==> config.mk <==
export PLATFORM = asap7
export DESIGN_NAME = regfile_wb_arbiter_flat
export DESIGN_NICKNAME = d
export VERILOG_FILES = /design/src/rtl/regfile_wb_arbiter_if.sv /design/src/rtl/regfile_wb_arbiter.sv /design/src/flat_wrapper.sv
export SDC_FILE = /design/constraint.sdc
export NUM_CORES = 1
export LEC_CHECK = 0
export BUFFER_PORTS_ARGS = -buffer_cell BUFx2_ASAP7_75t_R
export CAP_MARGIN = 10
export CORE_MARGIN = 0.75
export CORE_UTILIZATION = 59
export CORNER = BC
export DETAILED_ROUTE_END_ITERATION = 8
export PLACE_DENSITY_LB_ADDON = 0.25
export SLEW_MARGIN = 20
export SYNTH_ARGS = -nofsm -noshare
export SYNTH_HDL_FRONTEND = slang
export SYNTH_SLANG_ARGS = --single-unit
export TNS_END_PERCENT = 5
==> constraint.sdc <==
# times in ps, capacitances in fF
create_clock -name clk -period 300 [get_ports clk]
set_clock_uncertainty 20 [all_clocks]
set_input_delay 60 -clock clk [delete_from_list [all_inputs] [get_ports clk]]
set_output_delay 60 -clock clk [all_outputs]
set_load 1 [all_outputs]
==> src/rtl/regfile_wb_arbiter_if.sv <==
// Bus bundle between the WB/MDU/decode side and the register-file write-port arbiter.
interface regfile_wb_arbiter_if #(
  parameter int unsigned DEPTH = 4
);
  localparam int unsigned CNT_W = $clog2(DEPTH + 1);

  logic             wb_we;
  logic [4:0]       wb_reg;
  logic [31:0]      wb_data;
  logic             mdu_valid;
  logic             mdu_ready;
  logic [4:0]       mdu_reg;
  logic [31:0]      mdu_data;
  logic [4:0]       rd_reg1;
  logic [4:0]       rd_reg2;
  logic             pend_hit;
  logic             stall_req;
  logic             rf_we;
  logic [4:0]       rf_reg;
  logic [31:0]      rf_data;
  logic [CNT_W-1:0] pend_count;

  modport master (
    output wb_we, wb_reg, wb_data, mdu_valid, mdu_reg, mdu_data, rd_reg1, rd_reg2,
    input  mdu_ready, pend_hit, stall_req, rf_we, rf_reg, rf_data, pend_count
  );

  modport slave (
    input  wb_we, wb_reg, wb_data, mdu_valid, mdu_reg, mdu_data, rd_reg1, rd_reg2,
    output mdu_ready, pend_hit, stall_req, rf_we, rf_reg, rf_data, pend_count
  );
endinterface

==> src/rtl/regfile_wb_arbiter.sv <==
// Shares the register-file write port between WB (priority) and a FIFO of pending MDU results,
// with WAW squash of queued entries, pending-hazard lookup and a drain stall request.
module regfile_wb_arbiter #(
  parameter int unsigned DEPTH    = 4,
  parameter int unsigned MAX_WAIT = 3
) (
  input logic                 clk,
  input logic                 rst_n,
  regfile_wb_arbiter_if.slave bus
);
  localparam int unsigned PTR_W  = $clog2(DEPTH);
  localparam int unsigned CNT_W  = $clog2(DEPTH + 1);
  localparam int unsigned WAIT_W = (MAX_WAIT < 1) ? 1 : $clog2(MAX_WAIT + 1);

  logic [4:0]        r_reg  [DEPTH];
  logic [31:0]       r_data [DEPTH];
  logic              r_vld  [DEPTH];
  logic [PTR_W-1:0]  r_wr_ptr;
  logic [PTR_W-1:0]  r_rd_ptr;
  logic [CNT_W-1:0]  r_count;
  logic [WAIT_W-1:0] r_wait;

  logic w_wb_active;
  logic w_empty;
  logic w_full;
  logic w_head_vld;
  logic w_head_sq;
  logic w_pop;
  logic w_push;
  logic w_hit;

  assign w_wb_active = bus.wb_we && (bus.wb_reg != 5'd0);
  assign w_empty     = (r_count == '0);
  assign w_full      = (r_count == CNT_W'(DEPTH));
  assign w_head_vld  = !w_empty && r_vld[r_rd_ptr];
  assign w_head_sq   = !w_empty && !r_vld[r_rd_ptr];
  // A squashed head always retires immediately; a live head only gets the port when WB is idle.
  assign w_pop       = w_head_sq || (w_head_vld && !w_wb_active);
  assign w_push      = bus.mdu_valid && !w_full && (bus.mdu_reg != 5'd0);

  assign bus.mdu_ready  = !w_full;
  assign bus.pend_count = r_count;
  assign bus.pend_hit   = w_hit;
  assign bus.stall_req  = (r_wait == WAIT_W'(MAX_WAIT)) || (w_full && bus.mdu_valid);

  // Write-port select
  always_comb begin
    bus.rf_we   = 1'b0;
    bus.rf_reg  = 5'd0;
    bus.rf_data = 32'd0;
    if (w_wb_active) begin
      bus.rf_we   = 1'b1;
      bus.rf_reg  = bus.wb_reg;
      bus.rf_data = bus.wb_data;
    end else if (w_head_vld) begin
      bus.rf_we   = 1'b1;
      bus.rf_reg  = r_reg[r_rd_ptr];
      bus.rf_data = r_data[r_rd_ptr];
    end
  end

  // Pending hazard lookup against live queued entries only
  always_comb begin
    w_hit = 1'b0;
    for (int unsigned i = 0; i < DEPTH; i++) begin
      if (r_vld[i] &&
          (((r_reg[i] == bus.rd_reg1) && (bus.rd_reg1 != 5'd0)) ||
           ((r_reg[i] == bus.rd_reg2) && (bus.rd_reg2 != 5'd0))))
        w_hit = 1'b1;
    end
  end

  always_ff @(posedge clk or negedge rst_n) begin
    if (!rst_n) begin
      r_wr_ptr <= '0;
      r_rd_ptr <= '0;
      r_count  <= '0;
      r_wait   <= '0;
      for (int unsigned i = 0; i < DEPTH; i++) begin
        r_vld[i]  <= 1'b0;
        r_reg[i]  <= 5'd0;
        r_data[i] <= 32'd0;
      end
    end else begin
      // Later assignments win: the freshly pushed slot is never squashed by the same-cycle WB.
      for (int unsigned i = 0; i < DEPTH; i++) begin
        if (w_wb_active && (r_reg[i] == bus.wb_reg))
          r_vld[i] <= 1'b0;
        if (w_pop && (PTR_W'(i) == r_rd_ptr))
          r_vld[i] <= 1'b0;
        if (w_push && (PTR_W'(i) == r_wr_ptr)) begin
          r_vld[i]  <= 1'b1;
          r_reg[i]  <= bus.mdu_reg;
          r_data[i] <= bus.mdu_data;
        end
      end
      if (w_push)
        r_wr_ptr <= r_wr_ptr + PTR_W'(1);
      if (w_pop)
        r_rd_ptr <= r_rd_ptr + PTR_W'(1);
      r_count <= r_count + CNT_W'(w_push) - CNT_W'(w_pop);
      if (w_pop || w_empty)
        r_wait <= '0;
      else if (w_head_vld && w_wb_active && (r_wait != WAIT_W'(MAX_WAIT)))
        r_wait <= r_wait + WAIT_W'(1);
    end
  end
endmodule

==> src/flat_wrapper.sv <==
// flat-port wrapper written by rule: the top's interface ports become plain ports
module regfile_wb_arbiter_flat 
#(
  parameter int unsigned DEPTH    = 4,
  parameter int unsigned MAX_WAIT = 3
)
  (clk, rst_n, bus_wb_we, bus_wb_reg, bus_wb_data, bus_mdu_valid, bus_mdu_reg, bus_mdu_data, bus_rd_reg1, bus_rd_reg2, bus_mdu_ready, bus_pend_hit, bus_stall_req, bus_rf_we, bus_rf_reg, bus_rf_data, bus_pend_count);
  regfile_wb_arbiter_if #(.DEPTH(DEPTH)) bus_i ();
  input logic clk;
  input logic rst_n;
  input wire logic [$bits(bus_i.wb_we)-1:0] bus_wb_we;
  input wire logic [$bits(bus_i.wb_reg)-1:0] bus_wb_reg;
  input wire logic [$bits(bus_i.wb_data)-1:0] bus_wb_data;
  input wire logic [$bits(bus_i.mdu_valid)-1:0] bus_mdu_valid;
  input wire logic [$bits(bus_i.mdu_reg)-1:0] bus_mdu_reg;
  input wire logic [$bits(bus_i.mdu_data)-1:0] bus_mdu_data;
  input wire logic [$bits(bus_i.rd_reg1)-1:0] bus_rd_reg1;
  input wire logic [$bits(bus_i.rd_reg2)-1:0] bus_rd_reg2;
  output wire logic [$bits(bus_i.mdu_ready)-1:0] bus_mdu_ready;
  output wire logic [$bits(bus_i.pend_hit)-1:0] bus_pend_hit;
  output wire logic [$bits(bus_i.stall_req)-1:0] bus_stall_req;
  output wire logic [$bits(bus_i.rf_we)-1:0] bus_rf_we;
  output wire logic [$bits(bus_i.rf_reg)-1:0] bus_rf_reg;
  output wire logic [$bits(bus_i.rf_data)-1:0] bus_rf_data;
  output wire logic [$bits(bus_i.pend_count)-1:0] bus_pend_count;
  assign bus_i.wb_we = bus_wb_we;
  assign bus_i.wb_reg = bus_wb_reg;
  assign bus_i.wb_data = bus_wb_data;
  assign bus_i.mdu_valid = bus_mdu_valid;
  assign bus_i.mdu_reg = bus_mdu_reg;
  assign bus_i.mdu_data = bus_mdu_data;
  assign bus_i.rd_reg1 = bus_rd_reg1;
  assign bus_i.rd_reg2 = bus_rd_reg2;
  assign bus_mdu_ready = bus_i.mdu_ready;
  assign bus_pend_hit = bus_i.pend_hit;
  assign bus_stall_req = bus_i.stall_req;
  assign bus_rf_we = bus_i.rf_we;
  assign bus_rf_reg = bus_i.rf_reg;
  assign bus_rf_data = bus_i.rf_data;
  assign bus_pend_count = bus_i.pend_count;
  regfile_wb_arbiter #(.DEPTH(DEPTH), .MAX_WAIT(MAX_WAIT)) u_core (.clk(clk), .rst_n(rst_n), .bus(bus_i));
endmodule
==> asap7_excerpts/config.mk <==
# Excerpt of asap7/config.mk
# A value set with ?= is a default, which the design's own settings replace.
export DONT_USE_CELLS          = *x1p*_ASAP7* *xp*_ASAP7*
export DONT_USE_CELLS          += SDF* ICG*
export IO_PLACER_H             ?= M4
export IO_PLACER_V             ?= M5
export MIN_ROUTING_LAYER       ?= M2
export MIN_CLK_ROUTING_LAYER   ?= M4
export MAX_ROUTING_LAYER       ?= M7
==> asap7_excerpts/tech.lef <==
# Excerpt of asap7/lef/asap7_tech_1x_201209.lef
LAYER M1
  TYPE ROUTING ;
  DIRECTION VERTICAL ;
  PITCH 0.036 ;
  WIDTH 0.018 ;
END M1
LAYER M2
  TYPE ROUTING ;
  DIRECTION HORIZONTAL ;
  WIDTH 0.018 ;
  PITCH 0.045 0.036 ;
END M2
LAYER M3
  TYPE ROUTING ;
  DIRECTION VERTICAL ;
  PITCH 0.036 ;
  WIDTH 0.018 ;
END M3
LAYER M4
  TYPE ROUTING ;
  DIRECTION HORIZONTAL ;
  PITCH 0.048 ;
  WIDTH 0.024 ;
END M4
LAYER M5
  TYPE ROUTING ;
  DIRECTION VERTICAL ;
  PITCH 0.048 ;
  WIDTH 0.024 ;
END M5
LAYER M6
  TYPE ROUTING ;
  DIRECTION HORIZONTAL ;
  PITCH 0.064 ;
  WIDTH 0.032 ;
END M6
LAYER M7
  TYPE ROUTING ;
  DIRECTION VERTICAL ;
  PITCH 0.064 ;
  WIDTH 0.032 ;
  TYPE ROUTING ;
  DIRECTION VERTICAL ;
END M7
# Excerpt of asap7/lef/asap7sc7p5t_28_R_1x_220121a.lef
SITE asap7sc7p5t
  CLASS CORE ;
  SIZE 0.054 BY 0.270 ;
END asap7sc7p5t
==> asap7_excerpts/setRC.tcl <==
# Excerpt of asap7/setRC.tcl
# Resistance in kohm and capacitance in fF, per um of wire. Final timing uses extracted values instead.
set_layer_rc -layer M2 -resistance 4.62311E-02 -capacitance 1.84542E-01
set_layer_rc -layer M3 -resistance 3.63251E-02 -capacitance 1.53955E-01
set_layer_rc -layer M4 -resistance 2.03083E-02 -capacitance 1.89434E-01
set_layer_rc -layer M5 -resistance 1.93005E-02 -capacitance 1.71593E-01
set_layer_rc -layer M6 -resistance 1.18619E-02 -capacitance 1.76146E-01
set_layer_rc -layer M7 -resistance 1.25311E-02 -capacitance 1.47030E-01
set_wire_rc -signal -resistance 3.23151E-02 -capacitance 1.73323E-01
set_wire_rc -clock -resistance 5.13971E-02 -capacitance 1.44549E-01
==> asap7_excerpts/cells.lib <==
/* An excerpt, not the whole library; the values are those that the flow read. It holds, for a
   selection of cell families, the type with the most instances after synthesis (run 1). Some cells
   of the worst setup path after layout (run 1) are included. Delay tables are given for some arcs
   of that path. Where several tables fit an arc's edges, the slowest sets its delay; tables that
   set no delay on this path are left out. The other tables are samples, cut to their first index
   points. All files have the units and conditions of the first. Everything else is left out. */
/* asap7/lib/NLDM/asap7sc7p5t_AO_RVT_FF_nldm_211120.lib.gz */
library (asap7sc7p5t_AO_RVT_FF_nldm_211120) {
  delay_model : table_lookup;
  capacitive_load_unit (1,ff);
  leakage_power_unit : "1pW";
  time_unit : "1ps";
  voltage_unit : "1V";
  nom_temperature : 0;
  nom_voltage : 0.77;
  operating_conditions (PVT_0P77V_0C) {
    process : 1;
    temperature : 0;
    voltage : 0.77;
  }
  lu_table_template (delay_template_7x7_x1) {
    variable_1 : input_net_transition;
    variable_2 : total_output_net_capacitance;
  }
  cell (AO21x1_ASAP7_75t_R) {
    area : 0.08748;
    leakage_power () {
      value : 82.0151;
    }
    pin (Y) {
      direction : output;
      function : "(A1 * A2) + (B)";
      max_capacitance : 46.08;
      timing () {
        related_pin : "B";
        timing_sense : positive_unate;
        timing_type : combinational;
        when : "(!A1 * A2)";
        cell_fall (delay_template_7x7_x1) {
          index_1 ("5, 10, 20, 40, 80, 160, 320");
          index_2 ("0.72, 1.44, 2.88, 5.76, 11.52, 23.04, 46.08");
          values ( \
            "14.9859, 17.1689, 20.9613, 27.8794, 41.2786, 67.9014, 121.083", \
            "16.1007, 18.2854, 22.0666, 28.9953, 42.4014, 69.0261, 122.209", \
            "18.1893, 20.3957, 24.1997, 31.1317, 44.5267, 71.1549, 124.335", \
            "21.4145, 23.7052, 27.5874, 34.5734, 48.0512, 74.688, 127.859", \
            "26.231, 28.6314, 32.6428, 39.769, 53.2913, 80.0352, 133.199", \
            "33.7709, 36.3984, 40.5847, 47.8101, 61.3779, 88.0961, 141.433", \
            "45.2899, 48.1824, 52.787, 60.49, 74.245, 101.124, 154.347" \
          );
        }
      }
    }
    pin (A1) {
      direction : input;
      capacitance : 0.620008;
      rise_capacitance : 0.620008;
      fall_capacitance : 0.611597;
    }
    pin (A2) {
      direction : input;
      capacitance : 0.634173;
      rise_capacitance : 0.634173;
      fall_capacitance : 0.634001;
    }
    pin (B) {
      direction : input;
      capacitance : 0.634463;
      rise_capacitance : 0.626818;
      fall_capacitance : 0.634463;
    }
  }
}
/* asap7/lib/NLDM/asap7sc7p5t_INVBUF_RVT_FF_nldm_220122.lib.gz */
library (asap7sc7p5t_INVBUF_RVT_FF_nldm_211120) {
  lu_table_template (delay_template_7x7_x1) {
    variable_1 : input_net_transition;
    variable_2 : total_output_net_capacitance;
  }
  cell (BUFx3_ASAP7_75t_R) {
    area : 0.08748;
    pin (Y) {
      direction : output;
      function : "A";
      max_capacitance : 92.16;
      timing () {
        related_pin : "A";
        timing_sense : positive_unate;
        timing_type : combinational;
        cell_fall (delay_template_7x7_x1) {
          index_1 ("5, 10, 20, 40, 80, 160, 320");
          index_2 ("1.44, 2.88, 5.76, 11.52, 23.04, 46.08, 92.16");
          values ( \
            "12.1753, 13.7857, 16.5021, 21.2998, 30.376, 48.2728, 83.9723", \
            "13.7892, 15.4008, 18.1104, 22.91, 31.9999, 49.9048, 85.5989", \
            "16.8735, 18.4813, 21.196, 26.0084, 35.091, 52.977, 88.6855", \
            "21.4569, 23.1935, 26.0286, 30.9357, 40.0614, 57.9568, 93.6266", \
            "27.9178, 29.7985, 32.795, 37.8172, 47.0131, 64.9496, 100.498", \
            "36.7644, 38.8452, 42.1467, 47.4446, 56.6964, 74.5096, 110.114", \
            "49.6091, 51.953, 55.6697, 61.3955, 71.0156, 88.8578, 124.479" \
          );
        }
      }
    }
    pin (A) {
      direction : input;
      capacitance : 0.693513;
      rise_capacitance : 0.693366;
      fall_capacitance : 0.693513;
    }
  }
}
/* asap7/lib/NLDM/asap7sc7p5t_SIMPLE_RVT_FF_nldm_211120.lib.gz */
library (asap7sc7p5t_SIMPLE_RVT_FF_nldm_250407) {
  lu_table_template (delay_template_7x7) {
    variable_1 : input_net_transition;
    variable_2 : total_output_net_capacitance;
  }
  cell (NAND2x1_ASAP7_75t_R) {
    area : 0.08748;
    pin (Y) {
      direction : output;
      function : "(!A) + (!B)";
      max_capacitance : 46.08;
      timing () {
        related_pin : "B";
        timing_sense : negative_unate;
        timing_type : combinational;
        cell_fall (delay_template_7x7) {
          index_1 ("5, 10, 20, 40, 80, 160, 320");
          index_2 ("0.72, 1.44, 2.88, 5.76, 11.52, 23.04, 46.08");
          values ( \
            "5.07962, 6.60964, 9.56679, 15.401, 26.994, 50.1675, 96.4414", \
            "6.2146, 8.04685, 11.0664, 16.9149, 28.5445, 51.6913, 98.0291", \
            "7.52647, 9.95867, 13.8238, 19.9753, 31.6101, 54.7895, 101.113", \
            "9.01385, 12.2779, 17.3905, 25.3686, 37.7962, 60.9974, 107.375", \
            "10.4924, 14.7092, 21.5665, 32.2384, 48.427, 73.4517, 119.847", \
            "11.2839, 16.9624, 26.0131, 40.2937, 61.8858, 94.5008, 144.766", \
            "10.0819, 17.6799, 29.8127, 48.5209, 77.6413, 121.129, 186.739" \
          );
        }
      }
    }
    pin (A) {
      direction : input;
      capacitance : 1.07898;
      rise_capacitance : 1.07898;
      fall_capacitance : 1.04531;
    }
    pin (B) {
      direction : input;
      capacitance : 1.08055;
      rise_capacitance : 1.07894;
      fall_capacitance : 1.08055;
    }
  }
  cell (NOR2x1_ASAP7_75t_R) {
    area : 0.08748;
    cell_leakage_power : 45.8729;
    leakage_power () {
      value : 45.8729;
    }
    pin (Y) {
      direction : output;
      function : "(!A * !B)";
      max_capacitance : 46.08;
    }
    pin (A) {
      direction : input;
      capacitance : 1.08944;
      rise_capacitance : 1.05275;
      fall_capacitance : 1.08944;
    }
    pin (B) {
      direction : input;
      capacitance : 1.10419;
      rise_capacitance : 1.10419;
      fall_capacitance : 1.10223;
    }
  }
}
/* asap7/lib/NLDM/asap7sc7p5t_SEQ_RVT_FF_nldm_220123.lib */
library (asap7sc7p5t_SEQ_RVT_FF_nldm_220123) {
  power_lut_template (passive_power_template_7x1) {
    variable_1 : input_transition_time;
  }
  cell (DFFASRHQNx1_ASAP7_75t_R) {
    area : 0.37908;
    leakage_power () {
      value : 190.671;
    }
    pin (QN) {
      direction : output;
      function : "IQN";
      max_capacitance : 46.08;
    }
    pin (CLK) {
      direction : input;
      capacitance : 0.503152;
      rise_capacitance : 0.503152;
      fall_capacitance : 0.502958;
      internal_power () {
        when : "(!D * !RESETN * !SETN * !QN)";
        rise_power (passive_power_template_7x1) {
          index_1 ("5, 10, 20");
          values ( \
            "0.3345, 0.32966, 0.324972" \
          );
        }
      }
    }
    pin (D) {
      direction : input;
      capacitance : 0.623429;
      rise_capacitance : 0.623429;
      fall_capacitance : 0.620511;
    }
    pin (RESETN) {
      direction : input;
      capacitance : 0.802909;
      rise_capacitance : 0.802909;
      fall_capacitance : 0.800303;
    }
    pin (SETN) {
      direction : input;
      capacitance : 1.16446;
      rise_capacitance : 1.16211;
      fall_capacitance : 1.16446;
    }
    ff (IQN,IQNN) {
      clear : "!SETN";
      clocked_on : "CLK";
      next_state : "!D";
      preset : "!RESETN";
    }
  }
}
== Word level (Yosys, flattened, before mapping) ==
Cells that the tools add are included.

* Logic and storage cells: 133
* Bits in writable memories: 0
* ROM bits: 0
* Output and inout port bits: 44
* Latch bits: 0
* Bits of input ports: 88
* Memories kept: 0
* Flip-flop bits (word level): 161

* Multipliers: 0
* Equal/unequal tests: 21
* Multiplexer cells: 33
* Shift operators: 0
* $lt $le $gt $ge: 1
* Reduce and logical (&&, ||, !) cells: 56
* Div/mod/pow operators: 0
* $add $sub $neg: 5
* Bitwise logic cells: 1

{| class="wikitable"
|+ Operators with widths
! cell !! number
|-
| 32-bit 2-to-1 mux || 4
|-
| 32-bit binary-select mux with 2-bit select || 1
|-
| 5-bit == test || 12
|-
| 1-bit logical AND || 33
|-
| 1-bit 2-to-1 mux || 20
|-
| 5-bit 2-to-1 mux || 4
|-
| 5-bit nonzero test || 4
|-
| 3-bit nonzero test || 4
|-
| 5-bit binary-select mux with 2-bit select || 1
|-
| 2-bit == test (first input constant) || 4
|-
| 1-bit logical OR || 7
|-
| 2-bit by 1-bit adder with 2-bit output (second input constant) || 3
|-
| 1-bit by 2-bit == test with 1-bit output (first input constant) || 2
|-
| 1-bit zero test || 4
|-
| 2-bit zero test || 2
|-
| 2-bit 2-to-1 mux || 2
|-
| 3-bit by 1-bit adder with 3-bit output || 1
|-
| 3-bit == test (second input constant) || 1
|-
| 3-bit >= comparator (second input constant) || 1
|-
| 3-bit zero test || 1
|-
| 2-bit NOT with 3-bit output || 1
|-
| 3-bit by 1-bit subtractor with 3-bit output || 1
|-
| 1-bit binary-select mux with 2-bit select || 1
|-
| 2-bit == test (second input constant) || 1
|-
| other kinds (2) || 2
|}

== Depth between registers and ports, before layout ==
Gate-level depths: netlist (run 1).

* Word-level depth: 10
* Mapped depth: 10
* Depth with buffers taken out: 8

== Least setup slack after synthesis (run 1) ==
OpenSTA, ideal clock, no wires.

* Path kind: in2reg
* From: input port bus_wb_reg[4]
* To: register u_core.r_count[2] (netlist: u_core.bus.pend_count[2])
* Setup slack: 14.2 ps
* Stages on the path: 9
* Data required time: 265.3 ps
* Setup time: 14.7 ps
* Arrival time: 251.1 ps
* Path buffers: 1
* Path through: OR5x1 -> AND2x2 -> OA21x2 -> BUFx2 -> NAND3x1 -> NAND2x1 -> FAx1 -> XNOR2x2 -> XNOR2x2

* Cells in the longest elaborated chain, start to end: 6

{| class="wikitable"
|+ RTL lines
! element !! line !! RTL
|-
| start, declared || flat_wrapper.sv:12 || <nowiki>input wire logic [$bits(bus_i.wb_reg)-1:0] bus_wb_reg;</nowiki>
|-
| 5-bit nonzero test || regfile_wb_arbiter.sv:32 || <nowiki>assign w_wb_active = bus.wb_we && (bus.wb_reg != 5'd0);</nowiki>
|-
| 1-bit logical AND || regfile_wb_arbiter.sv:32 ||
|-
| 1-bit zero test || regfile_wb_arbiter.sv:38 || <nowiki>assign w_pop = w_head_sq || (w_head_vld && !w_wb_active);</nowiki>
|-
| 1-bit logical AND || regfile_wb_arbiter.sv:38 ||
|-
| 1-bit logical OR || regfile_wb_arbiter.sv:38 ||
|-
| 3-bit by 1-bit subtractor with 3-bit output || regfile_wb_arbiter.sv:101 || <nowiki>r_count <= r_count + CNT_W'(w_push) - CNT_W'(w_pop);</nowiki>
|-
| end signal, assigned || regfile_wb_arbiter.sv:101 ||
|-
| end, declared || regfile_wb_arbiter.sv:20 || <nowiki>logic [CNT_W-1:0] r_count;</nowiki>
|}

No other way between the ends.
A chain may end at the register's enable or synchronous reset.

== Final worst setup path (run 1) ==
* From: register u_core.r_rd_ptr[0]
* To: output port bus_rf_data[17]

* Cells in the longest elaborated chain, start to end: 7
* Elaborated cells between the ends (all ways): 10
* Classes of those cells: mux (8); bitwise (1); reduce/logical (1)

{| class="wikitable"
|+ RTL lines
! element !! line !! RTL
|-
| start, declared || regfile_wb_arbiter.sv:19 || <nowiki>logic [PTR_W-1:0] r_rd_ptr;</nowiki>
|-
| start signal, assigned || regfile_wb_arbiter.sv:100 || <nowiki>r_rd_ptr <= r_rd_ptr + PTR_W'(1);</nowiki>
|-
| 2-bit NOT with 3-bit output (not written as such) * || regfile_wb_arbiter.sv:35, regfile_wb_arbiter.sv:58 ||
|-
| 1-bit binary-select mux with 2-bit select || regfile_wb_arbiter.sv:35 || <nowiki>assign w_head_vld = !w_empty && r_vld[r_rd_ptr];</nowiki>
|-
| 1-bit 2-to-1 mux (not written as such) (2 in series) || regfile_wb_arbiter.sv:35 ||
|-
| 1-bit logical AND || regfile_wb_arbiter.sv:35 ||
|-
| 32-bit 2-to-1 mux * || regfile_wb_arbiter.sv:55 || <nowiki>end else if (w_head_vld) begin</nowiki>
|-
| 32-bit 2-to-1 mux * || regfile_wb_arbiter.sv:51 || <nowiki>if (w_wb_active) begin</nowiki>
|-
| end, declared || flat_wrapper.sv:24 || <nowiki>output wire logic [$bits(bus_i.rf_data)-1:0] bus_rf_data;</nowiki>
|}

Every way passes the cells marked *; elsewhere a longest branch is shown, timed or not. The select of a mux whose other input is x is not followed.

== Cells and area after synthesis (run 1), for the excerpt's cell types ==
{| class="wikitable"
|+ Cells by type
! cell type !! number !! total area (sq um)
|-
| DFFASRHQNx1 || 161 || 61.032
|-
| AO21x1 || 152 || 13.297
|-
| NOR2x1 || 148 || 12.947
|-
| NAND2x1 || 81 || 7.086
|-
| BUFx3 || 13 || 1.137
|-
| other types (24) || 427 || 43.594
|-
| all cells || 982 || 139.093
|}

== Worst setup path after layout (run 1), arc by arc ==
Loads are pin plus wire capacitance. Wire resistance can move a delay away from a plain table lookup.

* Path kind: reg2out
* Clock arrival at the launching flip-flop: 61.6 ps

{| class="wikitable"
|+ Arc by arc
! cell type !! pins !! edge in and out !! input wire delay (ps) !! slew at the input (ps) !! fanout !! load (fF) !! cell delay (ps)
|-
| DFFASRHQNx1 || CLK -> QN || rise -> rise || 0.0 || 13.5 || 3 || 2.68 || 47.9
|-
| BUFx3 || A -> Y || rise -> rise || 0.1 || 26.3 || 4 || 3.97 || 19.6
|-
| NAND2x1 || B -> Y || rise -> fall || 0.3 || 11.8 || 1 || 1.14 || 7.5
|-
| OA211x2 || B -> Y || fall -> fall || 0.2 || 10.1 || 2 || 1.66 || 27.5
|-
| OA21x2 || A1 -> Y || fall -> fall || 0.2 || 11.8 || 2 || 3.04 || 21.1
|-
| BUFx6f || A -> Y || fall -> fall || 0.2 || 12.3 || 19 || 15.36 || 18.6
|-
| OA211x2 || C -> Y || fall -> fall || 3.4 || 20.8 || 1 || 1.71 || 32.7
|-
| AO21x1 || B -> Y || fall -> fall || 0.3 || 12.0 || 1 || 0.79 || 16.7
|-
| BUFx3 || A -> Y || fall -> fall || 0.1 || 8.3 || 1 || 1.29 || 13.1
|}

* Arrival time: 271.2 ps
* Data required time: 220.0 ps
* Setup slack: -51.2 ps

==> flow_summary.toml, run 1 <==
[cts]
cts_tree = "built"
clock_latency_ps = 63
cts.reportedPaths.clkPinSlew_ps = 15
cts.htree.levels = 4
ctsLongestPathBuffers = 2
clock_tree.root_cell = "BUFx4"
cts.sink_count = 161
cts_inserted_buffers = 17

[cells_and_area]
num_antenna_cells = 0
largest_register_ff_count = 128
finalCoreUtilization_pct = 72.2
area_delta_synth_final_pct = 20.4
instances_no_fill = 1433
finish.instance_area_um2 = 167
post_route_cells_drive_above_1_share_pct = 37.1
layout.nets = 1397

[synth]
netlist.area_leader.share_pct = 43.9
synth-warning-count = 1
synth_cell_type_count = 29
synth.cell_area_um2 = 139
synthTopCellsByArea = "DFFASRHQNx1, OA211x2, AO21x1"
ys_seq_area_share_pct = 43.9
synth.largest_area_cell = "DFFASRHQNx1"
yosys_register_bits = 161
syn_inst = 982
syn_avg_cell_area_um2 = 0.142

[timing]
fmax_ghz = 2.85
final-max-slew-violation-count = 0
hold_viol_final = 0
finalCriticalPeriod_ps = 351
worst_pin_slew_ps = 101
final-setup-viol-count = 39
share_of_the_clock_period_used_by_the_worst_path_after_layout_pct = 117
unrepaired_setup_endpoints_after_global_routing = "true"
whs_ps = 3.55
finalWorstSetupSlack_ps = -51.2
worst_slew_margin_relative_to_its_limit_pct = 68.5

[critical_path]
critical_path.endpoint = "bus_rf_data[17]"
timing.critical_path.from_type = "flop"
r2r_start = "u_core.r_rd_ptr[0]$_DFFE_PN0P_"
crit_arrival_ps = 271
critical_path.top_delay_family = "compound AO/OA/AOI/OAI gates"
worstReg2RegEnd = "u_core.bus.pend_count[2]$_DFF_PN0_"
r2r.worst_path.cells = 9
end_kind = "output port"
max_stage_delay_ps = 48
worst_path_required_time_ps = 220
critical_path_peak_fanout = 19
timing_worst_setup_path_type = "flop to output port"
critPathLaunch = "u_core.r_rd_ptr[0]$_DFFE_PN0P_"
crit_chain = "BUFx3 -> NAND2x1 -> OA211x2 -> OA21x2 -> BUFx6f -> OA211x2 -> AO21x1 -> BUFx3"
reg2reg_slack_ps = 31
crit_cells = 8
crit_slowest_cell = "DFFASRHQNx1"
crit_path_buf_inv_count = 3

[drt]
drc_errors = 0
drt_pass1_iterations = 4
wirelength_um = 2880
wire_per_inst_um = 2.01
vias = 10100
detailedRoute.firstIterationViolations = 237
vias_per_cell = 7.08
drtAntennaViolNets = 0

[placed_design]
placed_cell_area_um2 = 157
port-buffer-count = 131
place_inst = 1359
place_congestion = 0.560
detailedPlacementHpwl_um = 1920

[die]
core_area_um2 = 232
fp.dieW_um = 16.9
dieArea_um2 = 284
io_pins = 132
chip_height_um = 16.9
core.rowCount = 56
initial_core_util_pct = 60.0

[power]
power.share.switching_pct = 36.9
combinationalPowerShare_pct = 51.7
max-vdd-ir-drop_uv = 11300
p_clk_share_pct = 14.2
p_per_area_mw_per_mm2 = 31700
switching_power_w = 0.00196
power.static_leakage_nw = 85.6
cellInternalPower_w = 0.00336
power_frac_seq_pct = 34.1

[grt]
globalRoute.totalOverflow = 0
grt_pass1_wl_um = 4590
largest_net_degree_at_the_start_of_global_routing = 45
gr-usage-all-layers_pct = 12.5
first_global_vias = 9524

[run]
max_cap_violations = 0

[outcome]
violations = "negative setup slack"
run_status = "complete, but fails checks"

[hold_path]
hold_class = "primary input to flop"
## logic make-up after synthesis
| logic type | count (synthesis) | share of synthesized area (%) |
|---|---|---|
| other | 1 | 0.0314 |
| AND/OR/NAND/NOR | 273 | 17.6 |
| adder cells (fa/ha/maj) | 1 | 0.147 |
| flip-flops | 161 | 43.9 |
| AO/OA/AOI/OAI | 320 | 23.1 |
| buffers and inverters | 162 | 7.80 |
| XOR/XNOR | 64 | 7.38 |
## power groups by stage
| stage | clock (W) | combinational, W | sequential (W) |
|---|---|---|---|
| 3_5_place_dp | 0 | 0.00267 | 0.00183 |
| 6_report | 0.000757 | 0.00275 | 0.00181 |
| 3_3_place_gp | 0 | 0.00264 | 0.00183 |
| 4_1_cts | 0.000760 | 0.00274 | 0.00181 |
| 2_1_floorplan | 0 | 0.00239 | 0.00178 |
| 5_1_grt | 0.000786 | 0.00287 | 0.00184 |
## synth_stat cells (all sizes together)
cell type  count
OA211        117
NAND2         81
OR4            5
OAI21          1
XNOR2         24
INV           90
AND4           9
BUF           72
NOR2         148
FA             1
NOR3           1
OR2            3
TIEHI          1
OR3            2
NAND3          1
AND3          13
AO21         190
OA21          11
OR5            8
DFFASRHQN    161
XOR2          40
AOI21          1
AND2           2
## area by class of cell
class                      instances  area (µm²)
clock buffer                      19        3.67
clock inverter                    13        3.18
fill                            1239        64.4
inverter                          90        3.94
multi-input combinational        658        67.2
sequential                       161        61.0
tap                              112        3.27
tie                              161        7.04
timing repair buffer             219        18.2
## cell usage in the layout (no fill, tap or decap)
cell and count:
AND2x2 2, AND3x1 9, AND3x2 4, AND4x1 9, AO21x1 152, AO21x2 38
AOI21x1 1, BUFx10 16, BUFx12 1, BUFx2 140, BUFx3 62, BUFx4 1
BUFx4f 1, BUFx6f 16, BUFx8 1, CKINVDCx5p33 3, CKINVDCx6p67 4, CKINVDCx8 1
DFFASRHQNx1 161, FAx1 1, INVx1 90, INVx4 1, INVx5 4, NAND2x1 81
NAND3x1 1, NOR2x1 148, NOR3x1 1, OA211x2 117, OA21x2 11, OAI21x1 1
OR2x2 3, OR3x1 2, OR4x1 5, OR5x1 8, TIEHIx1 161, XNOR2x2 24
XOR2x2 40
## repair_timing
| action | in CTS | in global routing |
|---|---|---|
| endpoints found under the setup margin | 39 | 39 |
| resized for setup | 36 | 1 |
| hold buffers | 40 | 0 |
| pin swaps | 19 | 9 |
| hold endpoints to repair | 181 | 0 |
| setup buffers | 2 | 0 |
| gates cloned | 0 | 0 |
## tightest hold or removal path, cell delays in order
cell and delay [ps]:
BUFx2 11, BUFx2 15, AO21x1 15
## worst min-delay path by stage
| stage | startpoint | endpoint | slack, ps | depth (start not counted) |
|---|---|---|---|---|
| finish | bus_mdu_data[22] | u_core.r_data[118]$_DFFE_PN0P_ | 4 | 3 |
| global route | bus_mdu_data[14] | u_core.r_data[14]$_DFFE_PN0P_ | 0.5 | 3 |
| CTS | bus_mdu_data[12] | u_core.r_data[108]$_DFFE_PN0P_ | 1 | 3 |
| detailed placement | u_core.r_data[109]$_DFFE_PN0P_ | u_core.r_data[109]$_DFFE_PN0P_ | 29 | 2 |
| global placement | u_core.r_data[109]$_DFFE_PN0P_ | u_core.r_data[109]$_DFFE_PN0P_ | 29 | 2 |
| floorplan | rst_n | u_core.bus.pend_count[0]$_DFF_PN0_ | 23 | 0 |
## through the flow
stage / power [W] / setup slack (ps) / TNS (ps)
2_1_floorplan: 0.00416 / 14.2 / 0
3_3_place_gp: 0.00446 / 9.05 / 0
3_5_place_dp: 0.00450 / 8.86 / 0
4_1_cts: 0.00531 / -47.4 / -1686
5_1_grt: 0.00549 / -58.0 / -2092
6_report: 0.00532 / -51.2 / -1828
## layer usage
metal | routed length, µm | vias up | track usage [%]
M4 | 361 | 87 | 3.02
M2 | 985 | 5543 | 29.8
M3 | 1460 | 727 | 25.8
M7 | 0 | - | 0
M6 | 0 | 0 | 0
M1 | - | 3789 | -
M5 | 71 | 0 | 2.63
Note: power is estimated with default switching activity, not from simulation.
==> inputs of run 2 (changes only) <==
- CORE_UTILIZATION: 59 -> 50
- HOLD_SLACK_MARGIN: not set -> 12.0
==> flow_summary.toml, run 2 (same netlist as run 1, synthesis figures left out) <==
[timing]
fin_tns_setup_ps = -1694
share_of_the_clock_period_used_by_the_worst_path_after_layout_pct = 116
unrepaired_setup_endpoints_after_global_routing = "true"
whs_ps = 13.4
fmax_ghz = 2.88
worst_slew_margin_relative_to_its_limit_pct = 63.2
worst_pin_slew_ps = 118
hold_viol_final = 0
finalCriticalPeriod_ps = 348
final-max-slew-violation-count = 0
finalWorstSetupSlack_ps = -47.8
final-setup-viol-count = 39

[grt]
first_global_vias = 9575
grt_pass1_wl_um = 4760
gr-usage-all-layers_pct = 11.2
largest_net_degree_at_the_start_of_global_routing = 65
globalRoute.totalOverflow = 0

[power]
p_per_area_mw_per_mm2 = 31700
post-layout-total-power_w = 0.00538
power.static_leakage_nw = 88.0
max-vdd-ir-drop_uv = 13200

[drt]
drt_pass1_iterations = 4
detail_route.wirelength.m2_um = 1120
drc_errors = 0
detailedRoute.firstIterationViolations = 277
wire_per_inst_um = 1.99
drtAntennaViolNets = 0
wirelength_um = 2940
wl_m4_um = 331
vias_per_cell = 6.92
vias = 10200
route.m3.wl_um = 1420

[placed_design]
placed_cell_area_um2 = 157
port-buffer-count = 131
place_congestion = 0.553
detailedPlacementHpwl_um = 1940

[cells_and_area]
num_antenna_cells = 0
finalCoreUtilization_pct = 62.0
final_common_cell = "BUFx2"
finish.instance_area_um2 = 170
largest_register_ff_count = 128
post_route_cells_drive_above_1_share_pct = 38.9
layout_common_cells = "BUFx2, DFFASRHQNx1, TIEHIx1, AO21x1, NOR2x1"
layout.nets = 1435
area_delta_synth_final_pct = 22.1

[cts]
cts.sink_count = 161
ctsLongestPathBuffers = 2
clock_latency_ps = 63
cts.reportedPaths.clkPinSlew_ps = 13
cts.htree.levels = 4
cts_inserted_buffers = 17
clock_tree.root_cell = "BUFx4"
cts_tree = "built"

[die]
core.rowCount = 61
core_area_um2 = 274
chip_height_um = 18.2
fp.dieW_um = 18.2
initial_core_util_pct = 50.8
dieArea_um2 = 330
io_pins = 132

[critical_path]
worst_path_required_time_ps = 220
end_kind = "output port"
reg2reg_slack_ps = 38
timing_worst_setup_path_type = "flop to output port"
crit_arrival_ps = 268
critical_path_peak_fanout = 12
timing.critical_path.from_type = "flop"

[outcome]
violations = "negative setup slack"
run_status = "complete, but fails checks"

[hold_path]
hold_class = "primary input to asynchronous set/reset pin"

[run]
max_cap_violations = 0
## run 2: cell type report
cell class / instances / area (µm²)
inverters: 90 / 3.94
repair buffers: 257 / 21.4
tie cells: 161 / 7.04
well taps: 122 / 3.56
flip-flops and latches: 161 / 61.0
multi-input cells: 658 / 67.2
fillers: 1461 / 104
clock buffers: 21 / 4.18
clock inverters: 11 / 1.53
## run 2: final timing paths
kind                                                 from                                 end  cells after the start
max                        u_core.r_rd_ptr[0]$_DFFE_PN0P_                     bus_rf_data[15]                      8
max in group asynchronous                           rst_n        u_core.r_reg[18]$_DFFE_PN0P_                      4
min reg2reg                u_core.r_data[109]$_DFFE_PN0P_      u_core.r_data[109]$_DFFE_PN0P_                      2
min in group clk                         bus_mdu_data[17]       u_core.r_data[49]$_DFFE_PN0P_                      4
max reg2reg                u_core.r_rd_ptr[0]$_DFFE_PN0P_  u_core.bus.pend_count[2]$_DFF_PN0_                      9
min                                                 rst_n       u_core.r_data[86]$_DFFE_PN0P_                      4
## run 2: per-layer routing
layer,track usage [%],part of all wire [%]
M2,28.3,38
M6,0,0
M4,2.16,11
M7,0,0
M3,22.6,48
M5,2.31,2.5
## run 2: report_power, final
| part | switching, W | total (W) | internal [W] |
|---|---|---|---|
| Combinational | 0.00119 | 0.00282 | 0.00163 |
| Clock | 0.000343 | 0.000760 | 0.000417 |
| Sequential | 0.000401 | 0.00180 | 0.00140 |
| Total | 0.00193 | 0.00538 | 0.00344 |
## run 2: through the flow
| stage | setup WS [ps] | cells |
|---|---|---|
| 2_1_floorplan | 14.2 | 1142 |
| 3_3_place_gp | 10.8 | 1369 |
| 3_5_place_dp | 9.04 | 1369 |
| 4_1_cts | -47.1 | 1480 |
| 5_1_grt | -53.4 | 1481 |
| 6_report | -47.8 | 1481 |
## run 2: what timing repair did
action,in CTS,in global routing
hold buffers,77,0
setup buffers,2,0
endpoints found under the setup margin,39,39
cloned,0,1
pin swaps,13,23
endpoints found under the hold margin,170,0
gates resized for setup,24,18
## run 2: critical path, stage by stage, from the launching register on
cell and delay, ps:
DFFASRHQNx1 45, BUFx6f 17, NAND2x1 6, OA211x2 28, OA21x2 26, BUFx6f 19
OA211x2 29, AO21x1 16, BUFx2 14
